[config.mk]
export PLATFORM = asap7
export DESIGN_NAME = cic3_sample_buffer
export DESIGN_NICKNAME = d
export VERILOG_FILES = /design/src/rtl/cic_pkg.sv /design/src/rtl/cic_sample_fifo.sv /design/src/rtl/cic3_sample_buffer.sv
export SDC_FILE = /design/constraint.sdc
export NUM_CORES = 1
export LEC_CHECK = 0
export BUFFER_PORTS_ARGS = -buffer_cell BUFx2_ASAP7_75t_R
export CORE_UTILIZATION = 50
export CORNER = TC
export CTS_CLUSTER_DIAMETER = 30
export DETAILED_ROUTE_END_ITERATION = 8
export PLACE_DENSITY = 0.67
export SLEW_MARGIN = 20
export SYNTH_ARGS = -nofsm -noshare
export SYNTH_HDL_FRONTEND = slang
export SYNTH_HIERARCHICAL = 1
export SYNTH_MINIMUM_KEEP_SIZE = 0
export SYNTH_SLANG_ARGS = --single-unit
[constraint.sdc]
# times in ps, capacitances in fF
create_clock -name clk -period 467 [get_ports clk]
set_input_delay 140.1 -clock clk [delete_from_list [all_inputs] [get_ports clk]]
set_output_delay 140.1 -clock clk [all_outputs]
set_load 0.5 [all_outputs]
[src/rtl/cic_pkg.sv]
// Shared types and constants for the CIC3 post-decimation sample buffer.
package cic_pkg;

    typedef enum logic [1:0] {
        IDLE,
        SETTLE,
        RUN
    } buf_state_t;

    // A third-order CIC grows the 1-bit input by 3*log2(R) bits.
    function automatic int cic_numbits(input int decimation_factor);
        return 3 * $clog2(decimation_factor) + 1;
    endfunction

    // Unsigned CIC output that corresponds to a zero-valued bipolar sample.
    function automatic logic [63:0] cic_midscale(input int numbits);
        return 64'd1 << (numbits - 2);
    endfunction

endpackage

[src/rtl/cic_sample_fifo.sv]
// Synchronous show-ahead FIFO: the head word is presented whenever the FIFO is non-empty.
module cic_sample_fifo #(
    parameter int WIDTH = 16,
    parameter int DEPTH = 8
) (
    input  logic                     clk,
    input  logic                     reset,
    input  logic                     flush,
    input  logic                     push,
    input  logic [WIDTH-1:0]         push_data,
    input  logic                     pop,
    output logic [WIDTH-1:0]         head,
    output logic                     empty,
    output logic                     full,
    output logic [$clog2(DEPTH):0]   level
);

    localparam int PTR_W   = $clog2(DEPTH);
    localparam int LEVEL_W = PTR_W + 1;

    logic [WIDTH-1:0] mem [DEPTH];
    logic [PTR_W-1:0] wr_ptr;
    logic [PTR_W-1:0] rd_ptr;
    logic             do_push;
    logic             do_pop;

    // A push into a full FIFO is accepted only when a pop frees a slot on the same edge.
    assign empty   = (level == '0);
    assign full    = (level == LEVEL_W'(DEPTH));
    assign do_pop  = pop && !empty;
    assign do_push = push && (!full || do_pop);
    assign head    = empty ? '0 : mem[rd_ptr];

    always_ff @(posedge clk or posedge reset) begin
        if (reset) begin
            wr_ptr <= '0;
            rd_ptr <= '0;
            level  <= '0;
        end else if (flush) begin
            wr_ptr <= '0;
            rd_ptr <= '0;
            level  <= '0;
        end else begin
            if (do_push) begin
                wr_ptr <= wr_ptr + PTR_W'(1);
            end
            if (do_pop) begin
                rd_ptr <= rd_ptr + PTR_W'(1);
            end
            if (do_push && !do_pop) begin
                level <= level + LEVEL_W'(1);
            end else if (do_pop && !do_push) begin
                level <= level - LEVEL_W'(1);
            end
        end
    end

    always_ff @(posedge clk) begin
        if (do_push && !flush) begin
            mem[wr_ptr] <= push_data;
        end
    end

endmodule

[src/rtl/cic3_sample_buffer.sv]
// Captures decimated CIC3 words, drops the settling samples, re-centres/saturates/truncates
// them and queues the results for a valid/ready consumer.
module cic3_sample_buffer
    import cic_pkg::*;
#(
    parameter int DECIMATION_FACTOR = 256,
    parameter int CLOCK_WIDTH       = $clog2(DECIMATION_FACTOR),
    parameter int NUMBITS           = cic_numbits(2 ** CLOCK_WIDTH),
    parameter int OUT_WIDTH         = 16,
    parameter int FIFO_DEPTH        = 8,
    parameter int SETTLE_SAMPLES    = 3
) (
    input  logic                          clk,
    input  logic                          reset,
    input  logic                          enable,
    input  logic [NUMBITS-1:0]            cic_out,
    input  logic                          cic_strobe,
    output logic [OUT_WIDTH-1:0]          sample_data,
    output logic                          sample_valid,
    input  logic                          sample_ready,
    output logic [$clog2(FIFO_DEPTH):0]   fifo_level,
    output logic                          overflow,
    output logic                          saturated,
    input  logic                          clear_flags
);

    localparam int CNT_W = (SETTLE_SAMPLES > 0) ? $clog2(SETTLE_SAMPLES + 1) : 1;
    localparam logic [NUMBITS-1:0] MIDSCALE = NUMBITS'(cic_midscale(NUMBITS));

    buf_state_t           state;
    buf_state_t           state_next;
    logic [CNT_W-1:0]     settle_cnt;
    logic                 capture;
    logic                 settle_strobe;

    logic                 cap_valid;
    logic [NUMBITS-1:0]   cap_data;
    logic [NUMBITS-1:0]   centred;
    logic                 clamp_hi;
    logic                 clamp_lo;
    logic [OUT_WIDTH-1:0] trunc;
    logic                 s2_valid;
    logic [OUT_WIDTH-1:0] s2_data;

    logic                 fifo_full;
    logic                 fifo_empty;
    logic                 pop;
    logic                 sat_set;
    logic                 ovf_set;

    always_ff @(posedge clk or posedge reset) begin
        if (reset) begin
            state <= IDLE;
        end else begin
            state <= state_next;
        end
    end

    always_comb begin
        state_next = state;
        if (!enable) begin
            state_next = IDLE;
        end else begin
            case (state)
                IDLE:    state_next = (SETTLE_SAMPLES == 0) ? RUN : SETTLE;
                SETTLE:  if (cic_strobe && settle_cnt <= CNT_W'(1)) state_next = RUN;
                RUN:     state_next = RUN;
                default: state_next = IDLE;
            endcase
        end
    end

    always_comb begin
        capture       = 1'b0;
        settle_strobe = 1'b0;
        case (state)
            SETTLE:  settle_strobe = enable && cic_strobe;
            RUN:     capture       = enable && cic_strobe;
            default: ;
        endcase
    end

    // The discard count is reloaded for as long as the block sits idle.
    always_ff @(posedge clk or posedge reset) begin
        if (reset) begin
            settle_cnt <= CNT_W'(SETTLE_SAMPLES);
        end else if (state == IDLE) begin
            settle_cnt <= CNT_W'(SETTLE_SAMPLES);
        end else if (settle_strobe && settle_cnt != '0) begin
            settle_cnt <= settle_cnt - CNT_W'(1);
        end
    end

    always_ff @(posedge clk or posedge reset) begin
        if (reset) begin
            cap_valid <= 1'b0;
            cap_data  <= '0;
        end else if (!enable) begin
            cap_valid <= 1'b0;
        end else begin
            cap_valid <= capture;
            if (capture) begin
                cap_data <= cic_out;
            end
        end
    end

    // Out of range exactly when the two top bits of the re-centred word disagree.
    assign centred  = cap_data - MIDSCALE;
    assign clamp_hi = !centred[NUMBITS-1] && centred[NUMBITS-2];
    assign clamp_lo = centred[NUMBITS-1] && !centred[NUMBITS-2];

    always_comb begin
        trunc = centred[NUMBITS-2 -: OUT_WIDTH];
        if (clamp_hi) begin
            trunc = {1'b0, {(OUT_WIDTH-1){1'b1}}};
        end else if (clamp_lo) begin
            trunc = {1'b1, {(OUT_WIDTH-1){1'b0}}};
        end
    end

    if (NUMBITS - 1 > OUT_WIDTH) begin : g_discard
        logic unused_lsbs;
        assign unused_lsbs = ^centred[NUMBITS-2-OUT_WIDTH:0];
    end

    always_ff @(posedge clk or posedge reset) begin
        if (reset) begin
            s2_valid <= 1'b0;
            s2_data  <= '0;
        end else if (!enable) begin
            s2_valid <= 1'b0;
        end else begin
            s2_valid <= cap_valid;
            if (cap_valid) begin
                s2_data <= trunc;
            end
        end
    end

    assign pop     = sample_valid && sample_ready;
    assign sat_set = enable && cap_valid && (clamp_hi || clamp_lo);
    assign ovf_set = enable && s2_valid && fifo_full && !pop;

    // A set event on the same edge as clear_flags takes priority.
    always_ff @(posedge clk or posedge reset) begin
        if (reset) begin
            overflow  <= 1'b0;
            saturated <= 1'b0;
        end else begin
            if (ovf_set) begin
                overflow <= 1'b1;
            end else if (clear_flags) begin
                overflow <= 1'b0;
            end
            if (sat_set) begin
                saturated <= 1'b1;
            end else if (clear_flags) begin
                saturated <= 1'b0;
            end
        end
    end

    cic_sample_fifo #(
        .WIDTH (OUT_WIDTH),
        .DEPTH (FIFO_DEPTH)
    ) u_fifo (
        .clk       (clk),
        .reset     (reset),
        .flush     (!enable),
        .push      (s2_valid && enable),
        .push_data (s2_data),
        .pop       (sample_ready),
        .head      (sample_data),
        .empty     (fifo_empty),
        .full      (fifo_full),
        .level     (fifo_level)
    );

    assign sample_valid = !fifo_empty;

endmodule

[asap7_excerpts/config.mk]
# Some lines of asap7/config.mk
# The design's config.mk overrides what is set with ?=.
export DONT_USE_CELLS          = *x1p*_ASAP7* *xp*_ASAP7*
export DONT_USE_CELLS          += SDF* ICG*
export MIN_ROUTING_LAYER       ?= M2
export MIN_CLK_ROUTING_LAYER   ?= M4
export MAX_ROUTING_LAYER       ?= M7
[asap7_excerpts/tech.lef]
# Some lines of asap7/lef/asap7_tech_1x_201209.lef
LAYER M1
  TYPE ROUTING ;
  DIRECTION VERTICAL ;
  PITCH 0.036 ;
  WIDTH 0.018 ;
END M1
LAYER M2
  TYPE ROUTING ;
  DIRECTION HORIZONTAL ;
  WIDTH 0.018 ;
  PITCH 0.045 0.036 ;
END M2
LAYER M3
  TYPE ROUTING ;
  DIRECTION VERTICAL ;
  PITCH 0.036 ;
  WIDTH 0.018 ;
END M3
LAYER M4
  TYPE ROUTING ;
  DIRECTION HORIZONTAL ;
  PITCH 0.048 ;
  WIDTH 0.024 ;
END M4
LAYER M5
  TYPE ROUTING ;
  DIRECTION VERTICAL ;
  PITCH 0.048 ;
  WIDTH 0.024 ;
END M5
LAYER M6
  TYPE ROUTING ;
  DIRECTION HORIZONTAL ;
  PITCH 0.064 ;
  WIDTH 0.032 ;
END M6
LAYER M7
  TYPE ROUTING ;
  DIRECTION VERTICAL ;
  PITCH 0.064 ;
  WIDTH 0.032 ;
  TYPE ROUTING ;
  DIRECTION VERTICAL ;
END M7
# Some lines of asap7/lef/asap7sc7p5t_28_R_1x_220121a.lef
SITE asap7sc7p5t
  CLASS CORE ;
  SIZE 0.054 BY 0.270 ;
END asap7sc7p5t
[asap7_excerpts/setRC.tcl]
# Some lines of asap7/setRC.tcl
# kohm/um and fF/um, for estimates until the routed wires are extracted.
set_layer_rc -layer M2 -resistance 4.62311E-02 -capacitance 1.84542E-01
set_layer_rc -layer M3 -resistance 3.63251E-02 -capacitance 1.53955E-01
set_layer_rc -layer M4 -resistance 2.03083E-02 -capacitance 1.89434E-01
set_layer_rc -layer M5 -resistance 1.93005E-02 -capacitance 1.71593E-01
set_layer_rc -layer M6 -resistance 1.18619E-02 -capacitance 1.76146E-01
set_layer_rc -layer M7 -resistance 1.25311E-02 -capacitance 1.47030E-01
set_wire_rc -signal -resistance 3.23151E-02 -capacitance 1.73323E-01
set_wire_rc -clock -resistance 5.13971E-02 -capacitance 1.44549E-01
[asap7_excerpts/cells.lib]
/* Excerpt of the cell library that the flow read, with its values unchanged. It holds, for a
   selection of cell families, the type with the most instances after synthesis (run 1). It also
   covers part of the worst setup path after synthesis (run 1). Delay tables are given for some arcs
   of that path. Where several tables fit an arc's edges, the slowest sets its delay; tables that
   set no delay on this path are left out. Further tables are examples, with their first few index
   points only. All files have the units and conditions of the first. Everything else is left out.
   */
/* asap7/lib/NLDM/asap7sc7p5t_INVBUF_RVT_TT_nldm_220122.lib.gz */
library (asap7sc7p5t_INVBUF_RVT_TT_nldm_211120) {
  delay_model : table_lookup;
  capacitive_load_unit (1,ff);
  leakage_power_unit : "1pW";
  time_unit : "1ps";
  voltage_unit : "1V";
  nom_temperature : 25;
  nom_voltage : 0.7;
  operating_conditions (PVT_0P7V_25C) {
    process : 1;
    temperature : 25;
    voltage : 0.7;
  }
  lu_table_template (delay_template_7x7_x1) {
    variable_1 : input_net_transition;
    variable_2 : total_output_net_capacitance;
  }
  cell (BUFx12f_ASAP7_75t_R) {
    area : 0.26244;
    pin (Y) {
      direction : output;
      function : "A";
      max_capacitance : 368.64;
      timing () {
        related_pin : "A";
        timing_sense : positive_unate;
        timing_type : combinational;
        cell_fall (delay_template_7x7_x1) {
          index_1 ("5, 10, 20, 40, 80, 160, 320");
          index_2 ("5.76, 11.52, 23.04, 46.08, 92.16, 184.32, 368.64");
          values ( \
            "16.2531, 18.6136, 22.5512, 29.5339, 42.7988, 68.9533, 121.104", \
            "18.1214, 20.4883, 24.4453, 31.4325, 44.7167, 70.8636, 122.995", \
            "21.6225, 23.9807, 27.9103, 34.9016, 48.1752, 74.3416, 126.496", \
            "27.5888, 30.0249, 34.0631, 41.1239, 54.4568, 80.5981, 132.747", \
            "35.7581, 38.3931, 42.6129, 49.87, 63.2443, 89.4197, 141.538", \
            "46.9161, 49.8208, 54.4359, 61.9201, 75.4442, 101.596, 153.748", \
            "62.2664, 65.6266, 70.7808, 78.7848, 92.6449, 118.666, 170.649" \
          );
        }
      }
    }
    pin (A) {
      direction : input;
      capacitance : 2.34288;
    }
  }
  cell (INVx1_ASAP7_75t_R) {
    area : 0.04374;
    leakage_power () {
      value : 51.1588;
    }
    pin (Y) {
      direction : output;
      function : "!A";
      max_capacitance : 46.08;
    }
    pin (A) {
      direction : input;
      capacitance : 0.619928;
    }
  }
}
/* asap7/lib/NLDM/asap7sc7p5t_OA_RVT_TT_nldm_211120.lib.gz */
library (asap7sc7p5t_OA_RVT_TT_nldm_211120) {
  lu_table_template (delay_template_7x7_x1) {
    variable_1 : input_net_transition;
    variable_2 : total_output_net_capacitance;
  }
  cell (OA21x2_ASAP7_75t_R) {
    area : 0.10206;
    pin (Y) {
      direction : output;
      function : "(A1 * B) + (A2 * B)";
      max_capacitance : 92.16;
      timing () {
        related_pin : "B";
        timing_sense : positive_unate;
        timing_type : combinational;
        when : "(A1 * !A2)";
        cell_rise (delay_template_7x7_x1) {
          index_1 ("5, 10, 20, 40, 80, 160, 320");
          index_2 ("1.44, 2.88, 5.76, 11.52, 23.04, 46.08, 92.16");
          values ( \
            "21.7928, 25.4705, 31.8497, 43.6419, 66.6094, 112.272, 203.448", \
            "22.9436, 26.6196, 33.0126, 44.8115, 67.7867, 113.45, 204.626", \
            "25.2324, 28.9025, 35.2839, 47.0827, 70.0692, 115.737, 206.917", \
            "29.2952, 33.0099, 39.4472, 51.2875, 74.2873, 119.955, 211.137", \
            "35.3927, 39.2085, 45.718, 57.6294, 80.7269, 126.425, 217.599", \
            "43.9124, 47.909, 54.5765, 66.5786, 89.7647, 135.739, 226.766", \
            "55.1543, 59.5648, 66.5564, 78.8002, 101.9, 147.681, 239.123" \
          );
        }
      }
    }
    pin (A1) {
      direction : input;
      capacitance : 0.554684;
    }
    pin (A2) {
      direction : input;
      capacitance : 0.584891;
    }
    pin (B) {
      direction : input;
      capacitance : 0.572654;
    }
  }
}
/* asap7/lib/NLDM/asap7sc7p5t_SEQ_RVT_TT_nldm_220123.lib */
library (asap7sc7p5t_SEQ_RVT_TT_nldm_220123) {
  power_lut_template (passive_power_template_7x1) {
    variable_1 : input_transition_time;
  }
  cell (DFFHQNx1_ASAP7_75t_R) {
    area : 0.2916;
    leakage_power () {
      value : 229.737;
    }
    pin (QN) {
      direction : output;
      function : "IQN";
      max_capacitance : 46.08;
    }
    pin (CLK) {
      direction : input;
      capacitance : 0.474736;
      internal_power () {
        when : "(!D * !QN)";
        fall_power (passive_power_template_7x1) {
          index_1 ("5, 10");
          values ( \
            "0.573837, 0.570405" \
          );
        }
      }
    }
    pin (D) {
      direction : input;
      capacitance : 0.558822;
    }
    ff (IQN,IQNN) {
      clocked_on : "CLK";
      next_state : "!D";
    }
  }
}
/* asap7/lib/NLDM/asap7sc7p5t_SIMPLE_RVT_TT_nldm_211120.lib.gz */
library (asap7sc7p5t_SIMPLE_RVT_TT_nldm_211120) {
  lu_table_template (delay_template_7x7_x1) {
    variable_1 : input_net_transition;
    variable_2 : total_output_net_capacitance;
  }
  power_lut_template (power_template_7x7_x1) {
    variable_1 : input_transition_time;
    variable_2 : total_output_net_capacitance;
  }
  cell (NAND2x1_ASAP7_75t_R) {
    area : 0.08748;
    leakage_power () {
      value : 91.2355;
    }
    pin (Y) {
      direction : output;
      function : "(!A) + (!B)";
      max_capacitance : 46.08;
      timing () {
        related_pin : "B";
        timing_sense : negative_unate;
        timing_type : combinational;
        cell_rise (delay_template_7x7_x1) {
          index_1 ("5, 10, 20, 40, 80, 160, 320");
          index_2 ("0.72, 1.44, 2.88, 5.76, 11.52, 23.04, 46.08");
          values ( \
            "8.419, 11.4826, 17.3441, 28.825, 51.5979, 97.0323, 187.847", \
            "10.162, 13.1686, 19.0423, 30.5922, 53.3917, 98.8044, 189.635", \
            "13.3084, 16.7799, 22.6515, 34.1504, 57.0868, 102.469, 193.251", \
            "17.7759, 22.5123, 29.8862, 41.8162, 64.6018, 110.272, 200.694", \
            "24.1527, 30.6965, 40.686, 55.8825, 79.3889, 124.63, 215.237", \
            "33.4962, 42.2914, 56.0224, 77.1194, 108.249, 155.287, 246.146", \
            "47.5216, 58.9688, 78.0247, 106.629, 149.89, 212.137, 307.112" \
          );
        }
      }
      internal_power () {
        related_pin : "B";
        rise_power (power_template_7x7_x1) {
          index_1 ("5, 10, 20");
          index_2 ("0.72, 1.44");
          values ( \
            "0.193895, 0.201608", \
            "0.186267, 0.19231", \
            "0.178721, 0.183319" \
          );
        }
      }
    }
    pin (A) {
      direction : input;
      capacitance : 0.990183;
    }
    pin (B) {
      direction : input;
      capacitance : 0.990331;
    }
  }
}
Use of the excerpt's cells after synthesis (run 1)
Instances and area: DFFHQNx1 (number 128, area of all instances 37.325 um^2); NAND2x1 (number 120, area of all instances 10.498 um^2); INVx1 (number 118, area of all instances 5.161 um^2); OA21x2 (number 68, area of all instances 6.940 um^2); BUFx12f (number 7, area of all instances 1.837 um^2); types not in the excerpt (35) (number 529, area of all instances 67.112 um^2); total (number 970, area of all instances 128.873 um^2).

Worst setup path after synthesis (run 1), arc by arc
OpenSTA, ideal clock, no wires.

Kind: input -> register. Input arrival: 140.1 ps.

Arcs: BUFx6f (timing arc A to Y, edges rise to rise, slew at the input 0.0 ps, fanout 7, output load 6.27 fF, cell delay 15.8 ps); INVx2 (timing arc A to Y, edges rise to fall, slew at the input 13.5 ps, fanout 8, output load 5.62 fF, cell delay 15.5 ps); NOR2x1 (timing arc B to Y, edges fall to rise, slew at the input 21.0 ps, fanout 6, output load 3.50 fF, cell delay 24.4 ps); INVx1 (timing arc A to Y, edges rise to fall, slew at the input 35.8 ps, fanout 3, output load 2.47 fF, cell delay 21.5 ps); AO31x2 (timing arc B to Y, edges fall to fall, slew at the input 24.4 ps, fanout 5, output load 2.66 fF, cell delay 28.3 ps); OR5x1 (timing arc E to Y, edges fall to fall, slew at the input 13.4 ps, fanout 1, output load 1.20 fF, cell delay 50.2 ps); BUFx6f (timing arc A to Y, edges fall to fall, slew at the input 20.1 ps, fanout 5, output load 7.29 fF, cell delay 24.5 ps); BUFx12f (timing arc A to Y, edges fall to fall, slew at the input 13.1 ps, fanout 10, output load 9.90 fF, cell delay 20.9 ps); NAND2x1 (timing arc B to Y, edges fall to rise, slew at the input 11.2 ps, fanout 1, output load 0.57 fF, cell delay 9.9 ps); OA21x2 (timing arc B to Y, edges rise to rise, slew at the input 16.8 ps, fanout 1, output load 0.56 fF, cell delay 22.3 ps).

Arrival: 373.3 ps. Required time: 447.9 ps. Path slack: 74.5 ps.

==> flow_summary.json, run 1 <==
{
  "status": "finished, violations left",
  "violations": "setup timing",
  "hold_path.class": "reg -> reg",
  "min_to": "settle_cnt[1]$_DFFE_PP1P_",
  "wl_mm": 2.32,
  "yosysUniqueCellTypes": 40,
  "syn-instance-count": 970,
  "rsz0062_at_grt": "true",
  "insertion_delay_ps": 86,
  "p_leak_uw": 0.127,
  "power.density_mw_per_mm2": 8590,
  "die_w_um": 18.1,
  "crit_buf_inv": 3,
  "seq_area_frac_synth": 0.440,
  "place_ws_ps": 23.5,
  "critPathMaxFanout": 23,
  "clk_pin_slew_ps": 19,
  "die_h_um": 18.1,
  "design_area_um2": 140,
  "synth_largest_area_cell": "DFFHQNx1",
  "finalNonFillerCells": 1173,
  "avgViaCountPerCell": 6.99,
  "start_util": 0.506,
  "gr-usage-all-layers": 0.0863,
  "hold_viol_final": 0,
  "cap_violations": 0,
  "grt_pass1_vias": 7286,
  "fillCellCount": 1357,
  "drt_first_iter_violations": 170,
  "area_delta_synth_final_pct": 8.29,
  "synthTopCellsByCount": "128 x DFFHQNx1, 120 x NAND2x1, 118 x INVx1",
  "rr_startpoint": "u_fifo/level[1]$_DFFE_PP0P_",
  "cts_max_level": 4,
  "ff2ff_path_depth": 7,
  "r2r-end": "u_fifo/mem[1][6]$_DFFE_PP_",
  "synth.area.top_cells": "DFFHQNx1 29%, DFFASRHQNx1 15%, NAND2x1 8.1%",
  "drcViolationCount": 0,
  "fmax_mhz": 2120,
  "synthesis.area_um2": 129,
  "diodes": 0,
  "ys.flop_type": "DFFHQNx1",
  "irDropWorstVdd_mv": 3.50,
  "cts_root_buffer": "BUFx4",
  "dpl-instance-area_um2": 133,
  "layout-drive-gt1-share": 0.300,
  "drtPass1Iterations": 3,
  "total_power_uw": 1200,
  "grt_first_pass_wirelength_mm": 3.63,
  "slew_headroom": 0.606,
  "cp.arrival_ps": 333,
  "setup_ws_ps": -5.72,
  "critPathCaptureType": "primary output",
  "holdCritStartpoint": "settle_cnt[1]$_DFFE_PP1P_",
  "path_depth": 7,
  "final_antenna_net_count": 0,
  "final_core_util": 0.548,
  "cp.required_ps": 327,
  "avgSynthCellArea_um2": 0.133,
  "start_kind": "flop",
  "die_area_um2": 326,
  "worst_clock_skew_ps": 6.19,
  "placeableCoreArea_um2": 255,
  "place_congestion": 0.540,
  "vias": 8202,
  "critical_path.max_stage_delay_ps": 59,
  "finalSetupViolCount": 7,
  "synth_most_common_cell": "DFFHQNx1",
  "numPortBuffers": 45,
  "placementRows": 59,
  "slowest_stage": "DFFASRHQNx1",
  "worst-setup-path-type": "reg -> out",
  "placed_cells": 1134,
  "cts.sinks": 179,
  "hold_depth": 1,
  "grt_max_degree": 47,
  "cts_tree": "built",
  "final_max_slew_viol_count": 0,
  "cts_buffers": 17,
  "wire_per_inst_um": 1.98,
  "yosys_warnings": 33,
  "fin_crit_ps": 473,
  "cts_buffer_depth": 2,
  "synth_top_area_share": 0.290,
  "hpwl_mm": 1.44,
  "boundaryPins": 54,
  "regToRegSetupSlack_ps": 126,
  "ys_ff_latch": 179,
  "tightest_slew_ps": 126,
  "crit_family": "buffers and inverters",
  "fin_crit_sh": 1.01,
  "async_reset_ff_frac": 0.285,
  "grt-ovfl-total": 0,
  "worstPathCellList": "BUFx6f > BUFx16f > NAND2x1 > OA211x2 > OR3x1 > AND3x1 > BUFx2",
  "nets": 1073
}
state kept, by name, summed over array words and instances (netlist names), 2 cells and up:
name           count
cap_data          17
s2_data           16
settle_cnt         2
state              2
u_fifo/level       4
u_fifo/mem       128
u_fifo/rd_ptr      3
u_fifo/wr_ptr      3
power breakdown:
| group | total, µW | internal, µW | switching (µW) |
|---|---|---|---|
| combinational | 390 | 200 | 190 |
| sequential | 444 | 428 | 15.4 |
| clock | 366 | 186 | 179 |
| total | 1200 | 814 | 385 |
cell usage in the layout, fill, tap and decap left out, types with 17 or more instances in the layout:
cell type and instances:
AND3x1 21, AO21x1 82, AO21x2 28, BUFx10 17
BUFx2 43, DFFASRHQNx1 51, DFFHQNx1 128, INVx1 117
NAND2x1 117, NOR2x1 85, OA211x2 65, OA21x2 68
OR3x1 36, OR4x1 19, TIEHIx1 51
final cells by class:
type | instances | area, µm² | area share
Multi-Input combinational cell | 594 | 59.0 | 0.423
Sequential cell | 179 | 56.7 | 0.406
Timing Repair Buffer | 75 | 7.42 | 0.0532
Inverter | 124 | 5.57 | 0.0399
Clock buffer | 20 | 3.92 | 0.0281
Tap cell | 118 | 3.44 | 0.0247
Tie cell | 51 | 2.23 | 0.0160
Clock inverter | 12 | 1.33 | 0.00951
worst max path at each step:
stage	start	endpoint	slack, ps
4_1_cts	u_fifo/rd_ptr[0]$_DFFE_PP0P_	sample_data[2]	-0.8
3_5_place_dp	enable	u_fifo/mem[3][6]$_DFFE_PP_	23
2_1_floorplan	enable	u_fifo/mem[6][10]$_DFFE_PP_	75
5_1_grt	u_fifo/rd_ptr[0]$_DFFE_PP0P_	sample_data[13]	-14
6_report	u_fifo/rd_ptr[0]$_DFFE_PP0P_	sample_data[1]	-6
3_3_place_gp	enable	u_fifo/mem[3][14]$_DFFE_PP_	27
per-stage QoR:
stage                     hold slack [ps]  setup TNS, ps
final                                62.1          -22.2
after global routing                 63.2           -179
after CTS                            61.9          -1.62
after detailed placement             62.4              0
after global placement               62.3              0
after floorplan                      58.1              0
metal layers:
layer / vias up / track usage / wire length, µm
M2: 4534 / 0.219 / 1050
M5: 0 / 0.0134 / 22
M3: 350 / 0.167 / 1100
M4: 22 / 0.0229 / 153
M6: 0 / 0 / 0
M1: 3296 / - / -
M7: - / 0 / 0
repair_timing:
item,4_1_cts,5_1_grt
gates resized for setup,13,6
hold endpoints to repair,0,0
hold buffers,0,0
endpoints found under the setup margin,16,16
cloned,0,1
setup buffers,6,0
pin swaps,0,1
kinds of logic (layout without fill, tap and decap cells):
logic type / after synthesis / in the layout / synth area share
AND/OR/NAND/NOR: 315 / 315 / 0.224
AO/OA/AOI/OAI: 273 / 273 / 0.225
buffers and inverters: 195 / 231 / 0.104
flip-flops: 179 / 179 / 0.440
XOR/XNOR: 6 / 6 / 0.00758
other: 2 / 51 / 0.000679
Power figures use the tool's default switching activity.
==> run 2: changes to the inputs <==
--- a/config.mk
+++ b/config.mk
@@ -5,12 +5,14 @@
 export SDC_FILE = /design/constraint.sdc
 export NUM_CORES = 1
 export LEC_CHECK = 0
+export ABC_AREA = 1
 export BUFFER_PORTS_ARGS = -buffer_cell BUFx2_ASAP7_75t_R
 export CORE_UTILIZATION = 50
 export CORNER = TC
 export CTS_CLUSTER_DIAMETER = 30
 export DETAILED_ROUTE_END_ITERATION = 8
 export PLACE_DENSITY = 0.67
+export SKIP_CTS_REPAIR_TIMING = 1
 export SLEW_MARGIN = 20
 export SYNTH_ARGS = -nofsm -noshare
 export SYNTH_HDL_FRONTEND = slang
==> flow_summary.json, run 2 <==
{
  "drt_first_iter_violations": 157,
  "numPortBuffers": 45,
  "final_common_cell": "AO21x1",
  "yosysUniqueCellTypes": 35,
  "clkPwrFrac": 0.336,
  "regArea_um2": 56.7,
  "async_reset_ff_frac": 0.285,
  "wire_per_inst_um": 2.01,
  "synth.area.top_cells": "DFFHQNx1 30%, DFFASRHQNx1 16%, AO21x1 13%",
  "grt-ovfl-total": 0,
  "avgSynthCellArea_um2": 0.142,
  "wl_m3_mm": 1.03,
  "final_core_util": 0.546,
  "cts_max_level": 4,
  "synth_comb_area_leader": "compound AO/OA/AOI/OAI gates",
  "crit_buf_inv": 2,
  "place_congestion": 0.532,
  "final_max_slew_viol_count": 0,
  "grt_pass1_vias": 6797,
  "tightest_slew_ps": 177,
  "ys_ff_latch": 179,
  "drtPass1Iterations": 3,
  "cts_root_buffer": "BUFx4",
  "fin_crit_ps": 465,
  "avgViaCountPerCell": 6.89,
  "wl_mm": 2.18,
  "synthTopCellsByCount": "185 x AO21x1, 156 x NOR2x1, 128 x DFFHQNx1",
  "yosys_warnings": 33,
  "worst-setup-path-type": "reg -> out",
  "synth_top_area_share": 0.301,
  "fin_setup_tns_ps": 0,
  "hold_path.class": "reg -> reg",
  "cpMostUsedCell": "AO21x1",
  "worst_clock_skew_ps": 5.77,
  "critPathMaxFanout": 38,
  "power_switching_uw": 347,
  "m4_length_um": 134,
  "cp.required_ps": 327,
  "synth_most_common_cell": "AO21x1",
  "synthesis.area_um2": 124,
  "drcViolationCount": 0,
  "vias": 7485,
  "die_area_um2": 315,
  "power_frac_seq": 0.395,
  "synth_xor_xnor_area_share": 0.00399,
  "die_w_um": 17.8,
  "m3_usage": 0.162,
  "layout-drive-gt1-share": 0.279,
  "cp.arrival_ps": 325,
  "synth_largest_area_cell": "DFFHQNx1",
  "hold_viol_final": 0,
  "comb_power_share": 0.269,
  "status": "finished clean",
  "fin_crit_sh": 0.995,
  "p_leak_uw": 0.127,
  "ys.flop_type": "DFFHQNx1",
  "largest_register": "u_fifo/mem",
  "synth_compound_area_frac": 0.288,
  "gr-usage-all-layers": 0.0824,
  "placementRows": 58,
  "placeableCoreArea_um2": 246,
  "hpwl_mm": 1.31,
  "use_m2": 0.202,
  "fmax_mhz": 2150,
  "cts_buffer_depth": 2,
  "cts.sinks": 179,
  "power.density_mw_per_mm2": 8490,
  "irDropWorstVdd_mv": 2.94,
  "critPathCaptureType": "primary output",
  "seq_area_frac_synth": 0.456,
  "boundaryPins": 54,
  "final_antenna_net_count": 0,
  "slew_headroom": 0.446,
  "top_usage_layer": "M2",
  "start_util": 0.505,
  "die_h_um": 17.8,
  "cts_buffers": 17,
  "largest_reg_flops": 128,
  "synthAdderAreaFrac": 0.00106,
  "grt_first_pass_wirelength_mm": 3.37,
  "cap_violations": 0,
  "critical_path.max_stage_delay_ps": 76,
  "slowest_stage": "DFFASRHQNx1",
  "drt-m2-wl_um": 978,
  "worstPathCellList": "BUFx10 > AO21x1 > AO21x1 > AO21x1 > AOI21x1 > BUFx2",
  "multiInputGateArea_um2": 57.5,
  "start_kind": "flop",
  "insertion_delay_ps": 85,
  "grt_max_degree": 49,
  "syn-instance-count": 875,
  "nets": 988,
  "crit_family": "compound AO/OA/AOI/OAI gates",
  "p_int_uw": 794,
  "swShare": 0.304,
  "grt_use_m4": 0.0210,
  "finalSetupViolCount": 0,
  "largestRegisters": "u_fifo/mem (128), cap_data (17), s2_data (16)",
  "synthSimpleGateAreaFrac": 0.170,
  "fillCellCount": 1280,
  "cts_tree": "built",
  "area_delta_synth_final_pct": 8.19,
  "layout_common_cells": "185 x AO21x1, 156 x NOR2x1, 128 x DFFHQNx1, 112 x AO21x2",
  "clk_pin_slew_ps": 18,
  "diodes": 0,
  "rsz0062_at_grt": "true"
}
-- run 2: cell count changes after synthesis, sizes merged, moves of 9 or more --
| cell | delta |
|---|---|
| AND3 | -12 |
| AO21 | +187 |
| AOI21 | +35 |
| AOI22 | +15 |
| BUF | -14 |
| INV | -73 |
| NAND2 | -104 |
| NOR2 | +73 |
| OA21 | -66 |
| OA211 | -64 |
| OAI21 | -9 |
| OR2 | +16 |
| OR3 | -35 |
| OR4 | -19 |
-- run 2: cells by family after synthesis --
| family | after synthesis |
|---|---|
| xor gates and xnor gates | 3 |
| buffers and inverters | 108 |
| DFF | 179 |
| and+or+nand+nor | 219 |
| AOI/OAI and AO/OA | 363 |
| other | 2 |
| adders and majority gates | 1 |
-- run 2: per-layer routing --
layer	part of all wire	vias to the layer above
M1	-	3038
M2	0.45	4098
M3	0.47	311
M4	0.062	38
M5	0.014	0
M6	0	0
M7	0	-
-- run 2: per-stage QoR --
step,power [µW],setup WS [ps],cell area (µm²),cells,hold slack (ps)
after floorplan,672,86.6,126,924,55.4
after detailed placement,739,33.5,127,1041,57.9
after global placement,739,32.8,127,1041,57.3
final,1140,2.11,134,1086,56.4
after CTS,1110,-20.3,132,1073,57.3
after global routing,1180,-11.2,134,1086,58.3
-- run 2: final timing paths --
path | start | to | slack (ps) | cells past startpoint
worst max-delay path | u_fifo/rd_ptr[0]$_DFFE_PP0P_ | sample_data[4] | 2 | 6
worst min-delay path | cap_data[16]$_DFFE_PP0P_ | cap_data[16]$_DFFE_PP0P_ | 56 | 1
worst max register to register | u_fifo/level[0]$_DFFE_PP0P_ | u_fifo/mem[6][13]$_DFFE_PP_ | 108 | 7
worst min register to register | cap_data[16]$_DFFE_PP0P_ | cap_data[16]$_DFFE_PP0P_ | 56 | 1
max in group asynchronous | reset | s2_data[8]$_DFFE_PP0P_ | 297 | 3
min in group asynchronous | reset | u_fifo/wr_ptr[0]$_DFFE_PP0P_ | 76 | 2
-- run 2: final cells by class --
class                   instances  share of cell area
multi-input cells             586               0.428
flip-flops and latches        179               0.422
repair buffers                 71              0.0481
clock buffers                  22              0.0324
well taps                     116              0.0252
inverters                      51              0.0176
tie cells                      51              0.0166
clock inverters                10              0.0105
-- run 2: power by group through the flow --
stage / combinational [µW] / clock [µW] / sequential, µW
after floorplan: 217 / 0 / 455
after global placement: 276 / 0 / 464
after detailed placement: 276 / 0 / 464
after CTS: 276 / 386 / 450
after global routing: 325 / 401 / 450
final: 307 / 383 / 451
